File: config.mk
export PLATFORM = asap7
export DESIGN_NAME = mmu_memory_pipe
export DESIGN_NICKNAME = d
export VERILOG_FILES = /design/src/rtl/mmu_memory_pipe.sv
export SDC_FILE = /design/constraint.sdc
export NUM_CORES = 1
export LEC_CHECK = 0
export ABC_AREA = 1
export BUFFER_PORTS_ARGS = -buffer_cell BUFx2_ASAP7_75t_R
export CAP_MARGIN = 40
export CORE_ASPECT_RATIO = 0.6
export CORE_MARGIN = 2.5
export CORE_UTILIZATION = 55
export CORNER = BC
export CTS_CLUSTER_DIAMETER = 30
export DETAILED_ROUTE_END_ITERATION = 10
export GPL_TIMING_DRIVEN = 1
export PLACE_DENSITY = 0.77
export REMOVE_ABC_BUFFERS = 1
export SLEW_MARGIN = 20
export SYNTH_ARGS = -nofsm -noshare
export SYNTH_HDL_FRONTEND = slang
export SYNTH_SLANG_ARGS = --single-unit
File: constraint.sdc
# times in ps, capacitances in fF
create_clock -name iCLOCK -period 772 [get_ports iCLOCK]
set_input_delay 38.6 -clock iCLOCK [delete_from_list [all_inputs] [get_ports iCLOCK]]
set_output_delay 38.6 -clock iCLOCK [all_outputs]
set_load 1 [all_outputs]
File: src/rtl/mmu_memory_pipe.sv
`default_nettype none
// ============================================================================
// Module   : mmu_memory_pipe
// Purpose  : In-order request FIFO between the MMU and the memory bus, with
//            outstanding-read tracking and a 2-entry 64-bit return buffer.
// Option   : MMU_MEMORY_PIPE_ALIGN_CHECK_EN enables push-time alignment check
//            (misaligned requests dropped, oERR_VALID pulses one cycle later).
// Revision : 1.0 - initial release
// ============================================================================
module mmu_memory_pipe #(
  parameter int REQ_DEPTH       = 4,
  parameter int REQ_DEPTH_N     = 2,
  parameter int MAX_OUTSTANDING = 4
) (
  input  logic        iCLOCK,
  input  logic        inRESET,
  // MMU request side
  input  logic        iMMU_REQ,
  output logic        oMMU_LOCK,
  input  logic        iMMU_DATA_STORE_ACK,
  input  logic        iMMU_MMU_USE,
  input  logic [1:0]  iMMU_ORDER,
  input  logic        iMMU_RW,
  input  logic [31:0] iMMU_ADDR,
  input  logic [31:0] iMMU_DATA,
  // MMU return side
  output logic        oMMU_VALID,
  input  logic        iMMU_LOCK,
  output logic [63:0] oMMU_DATA,
  // Memory bus request side
  output logic        oMEM_REQ,
  input  logic        iMEM_LOCK,
  output logic        oMEM_DATA_STORE_ACK,
  output logic        oMEM_MMU_USE,
  output logic        oMEM_RW,
  output logic [1:0]  oMEM_ORDER,
  output logic [31:0] oMEM_ADDR,
  output logic [31:0] oMEM_DATA,
  // Memory bus return side
  input  logic        iMEM_VALID,
  output logic        oMEM_LOCK,
  input  logic [63:0] iMEM_DATA,
  // Alignment error pulse
  output logic        oERR_VALID
);

  // Entry layout: {store_ack, mmu_use, order[1:0], rw, addr[31:0], data[31:0]}
  localparam int                   ENTRY_W  = 69;
  localparam logic [REQ_DEPTH_N:0] CNT_FULL = (REQ_DEPTH_N+1)'(REQ_DEPTH);
  localparam logic [REQ_DEPTH_N:0] CNT_HIGH = (REQ_DEPTH_N+1)'(REQ_DEPTH - 1);
  localparam logic [3:0]           OUT_MAX  = 4'(MAX_OUTSTANDING);

  // Request FIFO state
  logic [ENTRY_W-1:0]     r_req_mem [REQ_DEPTH];
  logic [REQ_DEPTH_N-1:0] r_wr_ptr;
  logic [REQ_DEPTH_N-1:0] r_rd_ptr;
  logic [REQ_DEPTH_N:0]   r_count;

  // Reads issued to the bus but not yet returned
  logic [3:0]             r_outstanding;

  // Return buffer state
  logic [63:0]            r_rb_mem [2];
  logic                   r_rb_wr;
  logic                   r_rb_rd;
  logic [1:0]             r_rb_count;

  logic [ENTRY_W-1:0]     w_head;
  logic                   w_head_read;
  logic                   w_accept;
  logic                   w_push;
  logic                   w_pop;
  logic                   w_issue_read;
  logic                   w_ret_push;
  logic                   w_ret_pop;

  // Lock one entry early so a request launched the cycle lock rises still fits
  assign oMMU_LOCK   = (r_count >= CNT_HIGH) || iMEM_LOCK;
  assign w_accept    = iMMU_REQ && !oMMU_LOCK;

`ifdef MMU_MEMORY_PIPE_ALIGN_CHECK_EN
  logic w_misaligned;
  logic r_err;

  assign w_misaligned = ((iMMU_ORDER == 2'd1) && iMMU_ADDR[0])            ||
                        ((iMMU_ORDER == 2'd2) && (iMMU_ADDR[1:0] != 2'b00)) ||
                        (iMMU_ORDER == 2'd3);
  assign w_push       = w_accept && (r_count != CNT_FULL) && !w_misaligned;
  assign oERR_VALID   = r_err;

  // One-cycle error pulse following a rejected misaligned push
  always_ff @(posedge iCLOCK or negedge inRESET) begin
    if (!inRESET) begin
      r_err <= 1'b0;
    end else begin
      r_err <= w_accept && w_misaligned;
    end
  end
`else
  assign w_push     = w_accept && (r_count != CNT_FULL);
  assign oERR_VALID = 1'b0;
`endif

  // Head entry drives the bus; a read at the outstanding limit must wait
  assign w_head       = r_req_mem[r_rd_ptr];
  assign w_head_read  = !w_head[64];
  assign oMEM_REQ     = (r_count != '0) && !(w_head_read && (r_outstanding == OUT_MAX));
  assign w_pop        = oMEM_REQ && !iMEM_LOCK;
  assign w_issue_read = w_pop && w_head_read;

  assign oMEM_DATA_STORE_ACK = w_head[68];
  assign oMEM_MMU_USE        = w_head[67];
  assign oMEM_ORDER          = w_head[66:65];
  assign oMEM_RW             = w_head[64];
  assign oMEM_ADDR           = w_head[63:32];
  assign oMEM_DATA           = w_head[31:0];

  // Returns with nothing outstanding are spurious and discarded entirely
  assign oMEM_LOCK  = (r_rb_count == 2'd2);
  assign w_ret_push = iMEM_VALID && !oMEM_LOCK && (r_outstanding != 4'd0);
  assign oMMU_VALID = (r_rb_count != 2'd0);
  assign oMMU_DATA  = r_rb_mem[r_rb_rd];
  assign w_ret_pop  = oMMU_VALID && !iMMU_LOCK;

  // Request FIFO storage, pointers and occupancy
  always_ff @(posedge iCLOCK or negedge inRESET) begin
    if (!inRESET) begin
      for (int i = 0; i < REQ_DEPTH; i++) begin
        r_req_mem[i] <= '0;
      end
      r_wr_ptr <= '0;
      r_rd_ptr <= '0;
      r_count  <= '0;
    end else begin
      if (w_push) begin
        r_req_mem[r_wr_ptr] <= {iMMU_DATA_STORE_ACK, iMMU_MMU_USE, iMMU_ORDER,
                                iMMU_RW, iMMU_ADDR, iMMU_DATA};
        r_wr_ptr <= r_wr_ptr + 1'b1;
      end
      if (w_pop) begin
        r_rd_ptr <= r_rd_ptr + 1'b1;
      end
      case ({w_push, w_pop})
        2'b10:   r_count <= r_count + 1'b1;
        2'b01:   r_count <= r_count - 1'b1;
        default: r_count <= r_count;
      endcase
    end
  end

  // Outstanding reads: +1 per read issued, -1 per accepted return
  always_ff @(posedge iCLOCK or negedge inRESET) begin
    if (!inRESET) begin
      r_outstanding <= 4'd0;
    end else begin
      case ({w_issue_read, w_ret_push})
        2'b10:   r_outstanding <= r_outstanding + 4'd1;
        2'b01:   r_outstanding <= r_outstanding - 4'd1;
        default: r_outstanding <= r_outstanding;
      endcase
    end
  end

  // Two-entry return buffer toward the MMU
  always_ff @(posedge iCLOCK or negedge inRESET) begin
    if (!inRESET) begin
      r_rb_mem[0] <= '0;
      r_rb_mem[1] <= '0;
      r_rb_wr     <= 1'b0;
      r_rb_rd     <= 1'b0;
      r_rb_count  <= 2'd0;
    end else begin
      if (w_ret_push) begin
        r_rb_mem[r_rb_wr] <= iMEM_DATA;
        r_rb_wr           <= ~r_rb_wr;
      end
      if (w_ret_pop) begin
        r_rb_rd <= ~r_rb_rd;
      end
      case ({w_ret_push, w_ret_pop})
        2'b10:   r_rb_count <= r_rb_count + 2'd1;
        2'b01:   r_rb_count <= r_rb_count - 2'd1;
        default: r_rb_count <= r_rb_count;
      endcase
    end
  end

endmodule
`default_nettype wire

After elaboration in Yosys (flattened, before gate mapping)
Cells that the tools add are included.

Add/subtract/negate cells: 8. Multipliers: 0. Div/mod/pow operators: 0. Magnitude comparators: 7. Equality and inequality tests: 9. Shift-type cells: 0. Multiplexer cells: 15. Bitwise logic cells: 6. Reductions and logical operators: 24.

Operator list (number): bitwise mux 276 bit (1); two-way mux 64 bit (4); two-way mux 69 bit (3); binary-select mux 69 bit (select 2 bit) (1); demux 69 bit (select 2 bit) (1); bitwise mux 128 bit (1); demux 64 bit (select 1 bit) (1); logical AND 1 bit (11); equality test 2 bit (second input constant) (4); one-hot mux 4 bit (2 select lines) (1); nonzero test 2 bit (4); adder 2 x 1 -> 2 bit (second input constant) (3); equality test 2 x 1 -> 1 bit (second input constant) (3); greater-or-equal comparator 3 bit (second input constant) (2); zero test 1 bit (6); inverter 2 -> 3 bit (2); one-hot mux 3 bit (2 select lines) (1); adder 4 x 1 -> 4 bit (second input constant) (1); equality test 4 x 3 -> 1 bit (second input constant) (1); greater-or-equal comparator 2 bit (second input constant) (2); inverter 1 -> 2 bit (2); one-hot mux 2 bit (2 select lines) (1); nonzero test 4 bit (1); subtractor 4 x 1 -> 4 bit (second input constant) (1); other kinds (10) (11).

Bits in registers: 419. Latch bits: 0. RAM bits: 0. ROM bits: 0. Input bits: 139. Output and inout bits: 138. Logic and storage cells: 82. Memories: 0.

Longest topological paths before layout
Gate-level depths: netlist (run 1).

Depth in word-level cells: 12. Depth in mapped cells: 13. Mapped depth without buffers: 12.

Worst setup path after synthesis (run 1)
Ideal clock, no wire load.

Path kind: flip-flop to flip-flop. Start point: reg r_rd_ptr[1]. End point: reg r_outstanding[2]. Library setup time: 14.9 ps. Arrival: 247.3 ps. Required time: 757.1 ps. Slack: 509.8 ps. Cell stages (with the launch flop): 13. Path buffers: 0. Clock period less this slack: 262.2 ps. Path through: DFFASRHQNx1 INVx1 NOR2x1 NOR2x1 OAI21x1 NAND3x2 OAI21x1 INVx1 FAx1 INVx1 NAND3x1 AOI21x1 NOR2x1.

Word-level cells in the longest chain between the ends: 12. Elaborated cells between the ends (all ways): 14. Classes of those cells: 2 x eq/ne; 4 x mux; 1 x bitwise; 7 x reduce/logical.

RTL lines: from (decl) (RTL line 56) `logic [REQ_DEPTH_N-1:0] r_rd_ptr;`; from (signal assigned) (RTL line 141) `r_rd_ptr <= r_rd_ptr + 1'b1;`; inverter 2 -> 3 bit (implied by the code) (*) (RTL line 105) `assign w_head = r_req_mem[r_rd_ptr];`; binary-select mux 69 bit (select 2 bit) (*) (RTL line 105); two-way mux 69 bit (implied by the code) (*) (2 in a row) (RTL line 105); zero test 1 bit (*) (RTL line 106) `assign w_head_read = !w_head[64];`; logical AND 1 bit (RTL line 107) `assign oMEM_REQ = (r_count != '0) && !(w_head_read && (r_outstanding == OUT_MAX));`; zero test 1 bit (RTL line 107); logical AND 1 bit (RTL line 107); logical AND 1 bit (RTL line 108) `assign w_pop = oMEM_REQ && !iMEM_LOCK;`; logical AND 1 bit (*) (RTL line 109) `assign w_issue_read = w_pop && w_head_read;`; equality test 2 x 1 -> 1 bit or equality test 2 bit (tied branches) (RTL line 156) `case ({w_issue_read, w_ret_push})`; one-hot mux 4 bit (2 select lines) or nonzero test 2 bit (tied branches); to (signal assigned) (RTL line 157) `2'b10: r_outstanding <= r_outstanding + 4'd1;`; to (signal assigned) (RTL line 158) `2'b01: r_outstanding <= r_outstanding - 4'd1;`; to (signal assigned) (RTL line 159) `default: r_outstanding <= r_outstanding;`; to (decl) (RTL line 60) `logic [3:0] r_outstanding;`.

Every way passes the cells marked *; elsewhere a longest branch is shown, timed or not. The select of a mux whose other input is x is not followed. A chain may end at the register's enable or synchronous reset.

Worst setup path in the final report (run 1)
Start point: reg r_rd_ptr[1]. End point: out oMEM_DATA[22].

Word-level cells in the longest chain between the ends: 4.

RTL lines: inverter 2 -> 3 bit (implied by the code) (RTL line 105); binary-select mux 69 bit (select 2 bit) (RTL line 105); two-way mux 69 bit (implied by the code) (2 in a row) (RTL line 105); to (decl) (RTL line 38) `output logic [31:0] oMEM_DATA,`.

Every way passes these cells. The select of a mux whose other input is x is not followed.

==> impl_metrics.toml, run 1 <==
[detailed_routing]
vias = 22600
via_per_inst = 7.30
dr.pass1.iters = 4
routed_wl_mm = 7.19
drtAntennaViolNets = 0
drc = 0
wire_per_inst_um = 2.33
drtIter0Drc = 523

[global_route]
grt_pass1_vias = 20600
grt_max_degree = 158
globalRouteTotalUtil = 0.102
overflow = 0
grt_pass1_wl_mm = 11.2

[clock_tree]
htreeDepth = 1
numCtsBuffers = 20
clk_path_buf_depth = 3
clkSinkCount = 419
path_clk_slew_ps = 18
clk_latency_ps = 70
cts_setup_buffers = 0
cts_tree = "built"
root_buffer = "BUFx8"

[synth]
synth.area.top_cells = "DFFASRHQNx1, NAND2x1, AO21x1"
synth_cells = 2018
synth_cell_type_count = 34
synth_ff_type = "DFFASRHQNx1"
ys_seq_elements = 419
synth.top_cell.area_share = 0.521
ys_seq_area_frac = 0.521
synth_top_area_cell = "DFFASRHQNx1"
ys_top_cells_by_count = "DFFASRHQNx1, NAND2x1, AO21x1, OA21x2, BUFx2"
ys_async_sr_fraction = 1.00
yosys_warnings = 1
syn_avg_cell_area_sq_um = 0.151
netlist_area_sq_um = 305

[placement]
hpwlAfterDp_mm = 4.50
place_congestion = 0.565
pre_cts_slack_ps = 352
port_buffers = 275
dp_cells = 2745

[job]
drv_cap = 0

[layout]
antenna_cells = 0
nNetsFinal = 3054
nFillCells = 2648
syn2layout_area_growth_pct = 21.4
final_cells = 3092
layout-drive-gt1-share = 0.347
utilization = 0.685

[worst_hold_path]
hold_path.class = "in2reg"
hold_depth = 4
min_from = "iMEM_DATA[8]"
min_to = "r_rb_mem[72]"

[timing]
setup_slack_ps = 340
final_max_slew_viol_count = 0
fin_crit_sh = 0.559
relSlewSlack = 0.0491
finalHoldViolations = 0
grt_setup_unrepaired = "false"
fmax_ghz = 2.32
period_needed_ps = 432
fin_skew_ps = 7.93
setup_viol = 0
worstMarginPinSlew_ps = 304

[setup_path]
critPathLaunchType = "flip-flop"
critPathSlowestCell = "DFFASRHQNx1"
reg2reg_depth = 7
cpPeakStageDelay_ps = 72
cpLargestDelayFamily = "buffers and inverters"
end_kind = "output port"
crit_path_frequent_cell = "BUFx6f"
reg2reg_slack_ps = 351
worstSetupPathType = "reg2out"
path_cells = "BUFx6f, BUFx6f, BUFx6f, BUFx16f, AO21x1, AO21x1, NAND2x1, BUFx2"
critPathBufInv = 5
worst_ep_arrival_time_ps = 393
cp_max_fo = 71
reg2reg_to = "r_rb_mem[82]"
worstPathRequired_ps = 733
r2r_start = "r_outstanding[2]"

[floorplanning]
io_pins = 277
initial_core_util = 0.564
fp.dieH_um = 23.2
row_count = 66
coreArea_sq_um = 540
die_area_sq_um = 822
fp.dieW_um = 35.4

[power_and_ir_drop]
peakVddDrop_mv = 3.82
p_leak_uw = 0.182
power_density_mw_per_mm2 = 12700

[outcome]
status = "completed"
-- tightest hold or removal path, delay by kind of cell --
family	cells	cell delay, ps
buf+inv	2	24
compound gates	1	12
simple gates	1	12
-- per-layer routing --
metal | wire (um) | GRT usage | part of all wire
M7 | 0 | 0 | 0
M4 | 850 | 0.0266 | 0.12
M2 | 2400 | 0.232 | 0.33
M6 | 0 | 0 | 0
M3 | 3610 | 0.214 | 0.50
M5 | 325 | 0.0239 | 0.045
-- area by class of cell --
cell class                      instances  area (sq um)  share of cell area
Inverter                               87          3.89              0.0105
Timing Repair Buffer                  613          49.7               0.134
Clock buffer                           29          7.73              0.0209
Tap cell                              166          4.84              0.0131
Multi-Input combinational cell       1353           126               0.340
Tie cell                              420          18.4              0.0497
Clock inverter                          5         0.481             0.00130
Sequential cell                       419           159               0.430
-- worst max path at each step --
| stage | startpoint | endpoint | slack, ps | depth (start not counted) |
|---|---|---|---|---|
| 2_1_floorplan | r_rd_ptr[1] | r_outstanding[2] | -168 | 12 |
| 3_3_place_gp | r_rd_ptr[1] | r_outstanding[2] | 296 | 12 |
| 3_5_place_dp | r_outstanding[2] | r_rb_mem[114] | 352 | 7 |
| 4_1_cts | r_outstanding[2] | r_rb_mem[126] | 353 | 7 |
| 5_1_grt | r_rd_ptr[1] | oMEM_DATA[6] | 346 | 8 |
| 6_report | r_rd_ptr[1] | oMEM_DATA[22] | 340 | 8 |
-- cells by family after synthesis --
family / synth area share
compound gates: 0.235
flops: 0.521
other cells: 0.000287
xor+xnor: 0.00632
fa+ha+maj: 0.000670
simple gates: 0.171
buf+inv: 0.0653
-- layout by cell type (no fill, tap or decap), drive strengths merged --
master,count
OA21,340
DFFASRHQN,419
OR3,1
OR4,3
TIEHI,419
NAND2,421
AO21,404
NOR3,1
NOR2,79
AOI22,2
FA,1
AOI21,3
AND2,4
BUF,642
AND4,1
TIELO,1
AND3,66
NAND3,6
OAI22,1
XNOR2,1
INV,92
OAI21,7
XOR2,11
OR2,1
-- metrics by stage --
step           total power (uW)  area [sq um]  hold slack (ps)  setup TNS, ps
3_3_place_gp               4000           334             40.2              0
2_1_floorplan              3610           307             21.7          -4806
6_report                   4690           370             2.45              0
4_1_cts                    4660           366            0.169              0
5_1_grt                    4840           370            0.232              0
3_5_place_dp               4050           337             40.0              0
-- what timing repair did --
| action | 4_1_cts | 5_1_grt |
|---|---|---|
| endpoints found under the hold margin | 462 | 23 |
| gates resized for setup | 0 | 0 |
| hold buffers | 291 | 13 |
-- registers in the layout, indices dropped and copies added, names as in the netlist --
signal	flops
r_req_mem	276
r_rb_mem	128
r_outstanding	4
r_count	3
r_rb_count	2
r_rd_ptr	2
r_wr_ptr	2
r_rb_rd	1
r_rb_wr	1
-- power breakdown --
group	total, uW	switching [uW]	internal (uW)	leakage, uW
Sequential	1700	290	1410	0.0513
Clock	569	283	286	0.00801
Combinational	2420	1110	1310	0.123
Note: power is estimated with default switching activity, not from simulation.
==> run 2: changes to the inputs <==
==> constraint.sdc (replaced) <==
# times in ps, capacitances in fF
create_clock -name iCLOCK -period 437 [get_ports iCLOCK]
set_input_delay 21.85 -clock iCLOCK [delete_from_list [all_inputs] [get_ports iCLOCK]]
set_output_delay 21.85 -clock iCLOCK [all_outputs]
set_load 1 [all_outputs]
==> run 2 against run 1 <==
Via count rose by 5.6%. Count of clock-buffer cells in the layout increased by 1. Flip-flop and latch count stayed put. Critical endpoint is now oMEM_DATA[8]. Largest cell class unchanged. Highest routed layer unchanged.
==> impl_metrics.toml, run 2 (synthesized netlist as in run 1, its figures left out) <==
[outcome]
status = "completed"

[timing]
fin_crit_sh = 0.891
fmax_ghz = 2.57
relSlewSlack = 0.134
final_max_slew_viol_count = 0
finalHoldViolations = 0
fin_skew_ps = 8.32
worstMarginPinSlew_ps = 277
setup_viol = 0
grt_setup_unrepaired = "false"
period_needed_ps = 389

[detailed_routing]
drtAntennaViolNets = 0
drc = 0
dr.pass1.iters = 4
drtIter0Drc = 567
vias = 23800
wire_per_inst_um = 2.25
routed_wl_mm = 7.57
via_per_inst = 7.09

[floorplanning]
io_pins = 277
fp.dieH_um = 23.2
fp.dieW_um = 35.4
row_count = 66
initial_core_util = 0.564
die_area_sq_um = 822
coreArea_sq_um = 540

[layout]
nNetsFinal = 3323
finalInstanceArea_sq_um = 387
final_cells = 3361
largest_reg_flops = 276
top_register = "r_req_mem"
final_common_cell = "BUFx2"
final_cell_mix = "BUFx2, NAND2x1, DFFASRHQNx1, TIEHIx1, AO21x1"
reg.largest.list = "r_req_mem x276, r_rb_mem x128, r_outstanding x4"
antenna_cells = 0
syn2layout_area_growth_pct = 27.1
layout-drive-gt1-share = 0.402

[power_and_ir_drop]
clock_power_share = 0.120
p_switching_uw = 3040
power_uw = 8520
seqPwrFrac = 0.352
power_density_mw_per_mm2 = 22000
peakVddDrop_mv = 6.93
power_frac_comb = 0.529
switching_share = 0.357
p_leak_uw = 0.191
p_int_uw = 5480

[clock_tree]
clkSinkCount = 419
clk_path_buf_depth = 3
htreeDepth = 1
path_clk_slew_ps = 18
cts_tree = "built"
cts_setup_buffers = 0
clk_latency_ps = 72
root_buffer = "BUFx8"
postCtsHoldBufs = 560
numCtsBuffers = 20

[setup_path]
worst_ep_arrival_time_ps = 367
cp_max_fo = 90
end_kind = "output port"
critPathLaunchType = "flip-flop"
worstPathRequired_ps = 415
cpLargestDelayFamily = "buffers and inverters"
critPathSlowestCell = "DFFASRHQNx1"
critPathBufInv = 3
crit_path_frequent_cell = "AO21x1"
path_cells = "BUFx6f, BUFx16f, AO21x1, AO21x1, NAND2x1, BUFx2"
worstSetupPathType = "reg2out"
cpPeakStageDelay_ps = 60

[global_route]
grt_pass1_wl_mm = 11.8
gr-max-usage-layer = "M2"
grt_pass1_vias = 21900
grt_max_degree = 91
overflow = 0
m3_usage = 0.232
use_m4 = 0.0228
m2_usage = 0.243
globalRouteTotalUtil = 0.108

[placement]
place_congestion = 0.573
dp_cells = 2763
hpwlAfterDp_mm = 4.58
port_buffers = 275
place_area_sq_um = 337

[job]
drv_cap = 0

[worst_hold_path]
hold_path.class = "in2reg"
## run 2: worst paths after layout
kind / end / start / slack, ps / cells past startpoint
setup / recovery: oMEM_DATA[8] / r_rd_ptr[1] / 48 / 6
hold / removal: r_req_mem[59] / iMMU_ADDR[27] / 4 / 5
setup reg to reg: r_rb_mem[61] / r_outstanding[2] / 87 / 8
hold reg to reg: r_count[2] / r_count[2] / 41 / 1
max in group asynchronous: r_req_mem[184] / inRESET / 352 / 5
min in group asynchronous: r_req_mem[53] / inRESET / 5 / 5
## run 2: final cells by class
cell class              count  area, sq um
clock buffers              30         8.16
clock inverters             4        0.306
fillers                  2572          153
inverters                  87         3.89
multi-input cells        1353          126
flip-flops and latches    419          159
well taps                 166         4.84
tie cells                 420         18.4
repair buffers            882         66.9
## run 2: worst reg2reg max path, stage delays in order (launching register included)
cell	delay (ps)
DFFASRHQNx1	52
INVx1	20
NOR2x1	19
AO21x1	45
OR2x4	55
BUFx6f	69
NAND2x1	42
OA21x2	18
BUFx2	13
## run 2: metrics by stage
| stage | utilization | setup TNS (ps) | worst slack [ps] | hold WS, ps |
|---|---|---|---|---|
| after floorplan | - | -38321 | -503 | 4.95 |
| after global placement | 0.623 | 0 | 146 | 33.8 |
| after detailed placement | 0.625 | 0 | 136 | 33.1 |
| after CTS | 0.717 | 0 | 109 | -17.6 |
| after global routing | 0.717 | 0 | 57.9 | 0.0752 |
| final | 0.717 | 0 | 47.7 | 4.13 |
## run 2: power groups by stage
stage,Combinational (uW),Sequential [uW],Clock (uW)
final,4500,3000,1020
after global routing,4700,3030,1060
after CTS,4480,2990,1030
after detailed placement,4110,3020,0
after global placement,4060,3010,0
after floorplan,3250,3140,0
## run 2: routing by layer
metal	wire length [um]	vias to the layer above
M1	-	8567
M2	2440	13000
M3	3890	1937
M4	916	284
M5	327	0
M6	0	0
M7	0	-
==> run 3: changes to the inputs <==
--- a/config.mk
+++ b/config.mk
@@ -10,12 +10,11 @@
 export CAP_MARGIN = 40
 export CORE_ASPECT_RATIO = 0.6
 export CORE_MARGIN = 2.5
-export CORE_UTILIZATION = 55
+export CORE_UTILIZATION = 35
 export CORNER = BC
 export CTS_CLUSTER_DIAMETER = 30
 export DETAILED_ROUTE_END_ITERATION = 10
 export GPL_TIMING_DRIVEN = 1
-export PLACE_DENSITY = 0.77
 export REMOVE_ABC_BUFFERS = 1
 export SLEW_MARGIN = 20
 export SYNTH_ARGS = -nofsm -noshare
==> run 3 against run 2 <==
Sequential power is essentially flat. Total power grew 1.1%. Setup slack gained 23 ps. Die area grew 46%. Flip-flop and latch count is the same.
==> impl_metrics.toml, run 3 (synthesized netlist as in run 1, its figures left out) <==
[layout]
nNetsFinal = 3410
layout-drive-gt1-share = 0.418
final_cells = 3494
antenna_cells = 0
largest_reg_flops = 276
syn2layout_area_growth_pct = 30.1
final_common_cell = "BUFx2"
final_cell_mix = "BUFx2, NAND2x1, DFFASRHQNx1, TIEHIx1, AO21x1"
utilization = 0.465
top_register = "r_req_mem"
nFillCells = 4180
reg.largest.list = "r_req_mem x276, r_rb_mem x128, r_outstanding x4"

[floorplanning]
fp.dieH_um = 27.9
fp.dieW_um = 43.1
io_pins = 277
die_area_sq_mm = 0.00120
coreArea_sq_um = 852
row_count = 83
initial_core_util = 0.358

[global_route]
grt_pass1_vias = 22200
overflow = 0
globalRouteTotalUtil = 0.0763
grt_max_degree = 100
grt_pass1_wl_mm = 12.1

[setup_path]
reg2reg_depth = 8
worst_ep_arrival_time_ps = 344
worstSetupPathType = "reg2out"
critPathBufInv = 4
worstPathRequired_ps = 415
cpPeakStageDelay_ps = 62
reg2reg_slack_ps = 93
crit_path_frequent_cell = "AO21x1"
cpLargestDelayFamily = "buffers and inverters"
cp_max_fo = 70
r2r_start = "r_outstanding[2]"
path_cells = "INVx3, BUFx6f, BUFx16f, AO21x1, AO21x1, NAND2x1, BUFx2"
end_kind = "output port"
critPathLaunchType = "flip-flop"
reg2reg_to = "r_rb_mem[0]"
critPathSlowestCell = "DFFASRHQNx1"

[worst_hold_path]
min_to = "r_rb_mem[78]"
hold_depth = 6
min_from = "iMEM_DATA[14]"
hold_path.class = "in2reg"

[placement]
port_buffers = 275
hpwlAfterDp_mm = 5.04
place_congestion = 0.549
pre_cts_slack_ps = 136
dp_cells = 2821

[clock_tree]
clkSinkCount = 419
ctsResizeCount = 0
cts_tree = "built"
numCtsBuffers = 22
clk_path_buf_depth = 3
root_buffer = "BUFx8"
htreeDepth = 1
postCtsHoldBufs = 573
cts_setup_buffers = 0
clk_latency_ps = 73
path_clk_slew_ps = 17

[outcome]
status = "completed"

[timing]
fin_crit_sh = 0.838
period_needed_ps = 366
fmax_ghz = 2.73
setup_slack_ps = 70.8
fin_hold_ws_ps = 4.97
fin_skew_ps = 7.38
worstMarginPinSlew_ps = 225
relSlewSlack = 0.296
final_max_slew_viol_count = 0
finalHoldViolations = 0
setup_viol = 0
grt_setup_unrepaired = "false"

[detailed_routing]
via_per_inst = 6.80
wl_m3_mm = 3.89
routed.top_layer = "M5"
dr.pass1.iters = 5
routed_wl_mm = 7.85
drtAntennaViolNets = 0
drc = 0
drtIter0Drc = 388
m2Wirelength_mm = 2.93
wire_per_inst_um = 2.25
vias = 23800
dr_wl_m4_um = 700

[power_and_ir_drop]
power_density_mw_per_mm2 = 21700
p_leak_uw = 0.198
peakVddDrop_mv = 9.57

[job]
drv_cap = 0
## run 3: power breakdown
group / leakage, uW / internal [uW] / switching (uW)
clock: 0.00894 / 556 / 530
combinational: 0.137 / 2500 / 2040
sequential: 0.0513 / 2490 / 499
## run 3: per-stage QoR
step	total power [uW]	setup TNS [ps]	instance area (sq um)
after floorplan	6380	-38321	307
final	8610	0	396
after global placement	7120	0	339
after detailed placement	7170	0	340
after global routing	8940	0	396
after CTS	8610	0	391
## run 3: how the worst max path moves through the flow
| stage | from | to | cells after the start |
|---|---|---|---|
| finish | r_rd_ptr[1] | oMEM_DATA[5] | 7 |
| global route | r_rd_ptr[1] | oMEM_DATA[5] | 7 |
| CTS | r_rd_ptr[1] | oMEM_DATA[18] | 6 |
| detailed placement | r_rd_ptr[0] | r_outstanding[2] | 12 |
| global placement | r_rd_ptr[0] | r_outstanding[2] | 12 |
| floorplan | r_rd_ptr[1] | r_outstanding[2] | 12 |
## run 3: cell type report
| type | instances | area [sq um] | area share |
|---|---|---|---|
| timing repair buffer | 967 | 73.8 | 0.186 |
| tie | 420 | 18.4 | 0.0464 |
| clock inverter | 9 | 0.948 | 0.00239 |
| multi-input combinational | 1353 | 126 | 0.318 |
| tap | 208 | 6.07 | 0.0153 |
| sequential | 419 | 159 | 0.401 |
| inverter | 87 | 3.89 | 0.00983 |
| clock buffer | 31 | 8.43 | 0.0213 |
## run 3: layer usage
metal  GRT usage  up-vias
M7             0        -
M6             0        0
M5        0.0151        0
M4        0.0200      279
M3         0.160     1421
M2         0.175    13300
M1             -     8745
## run 3: worst reg2reg max path, delay by kind of cell, from the launching register on
family / cells / stage delay, ps
compound gates: 2 / 62
buf+inv: 3 / 120
flops: 1 / 52
simple gates: 3 / 92
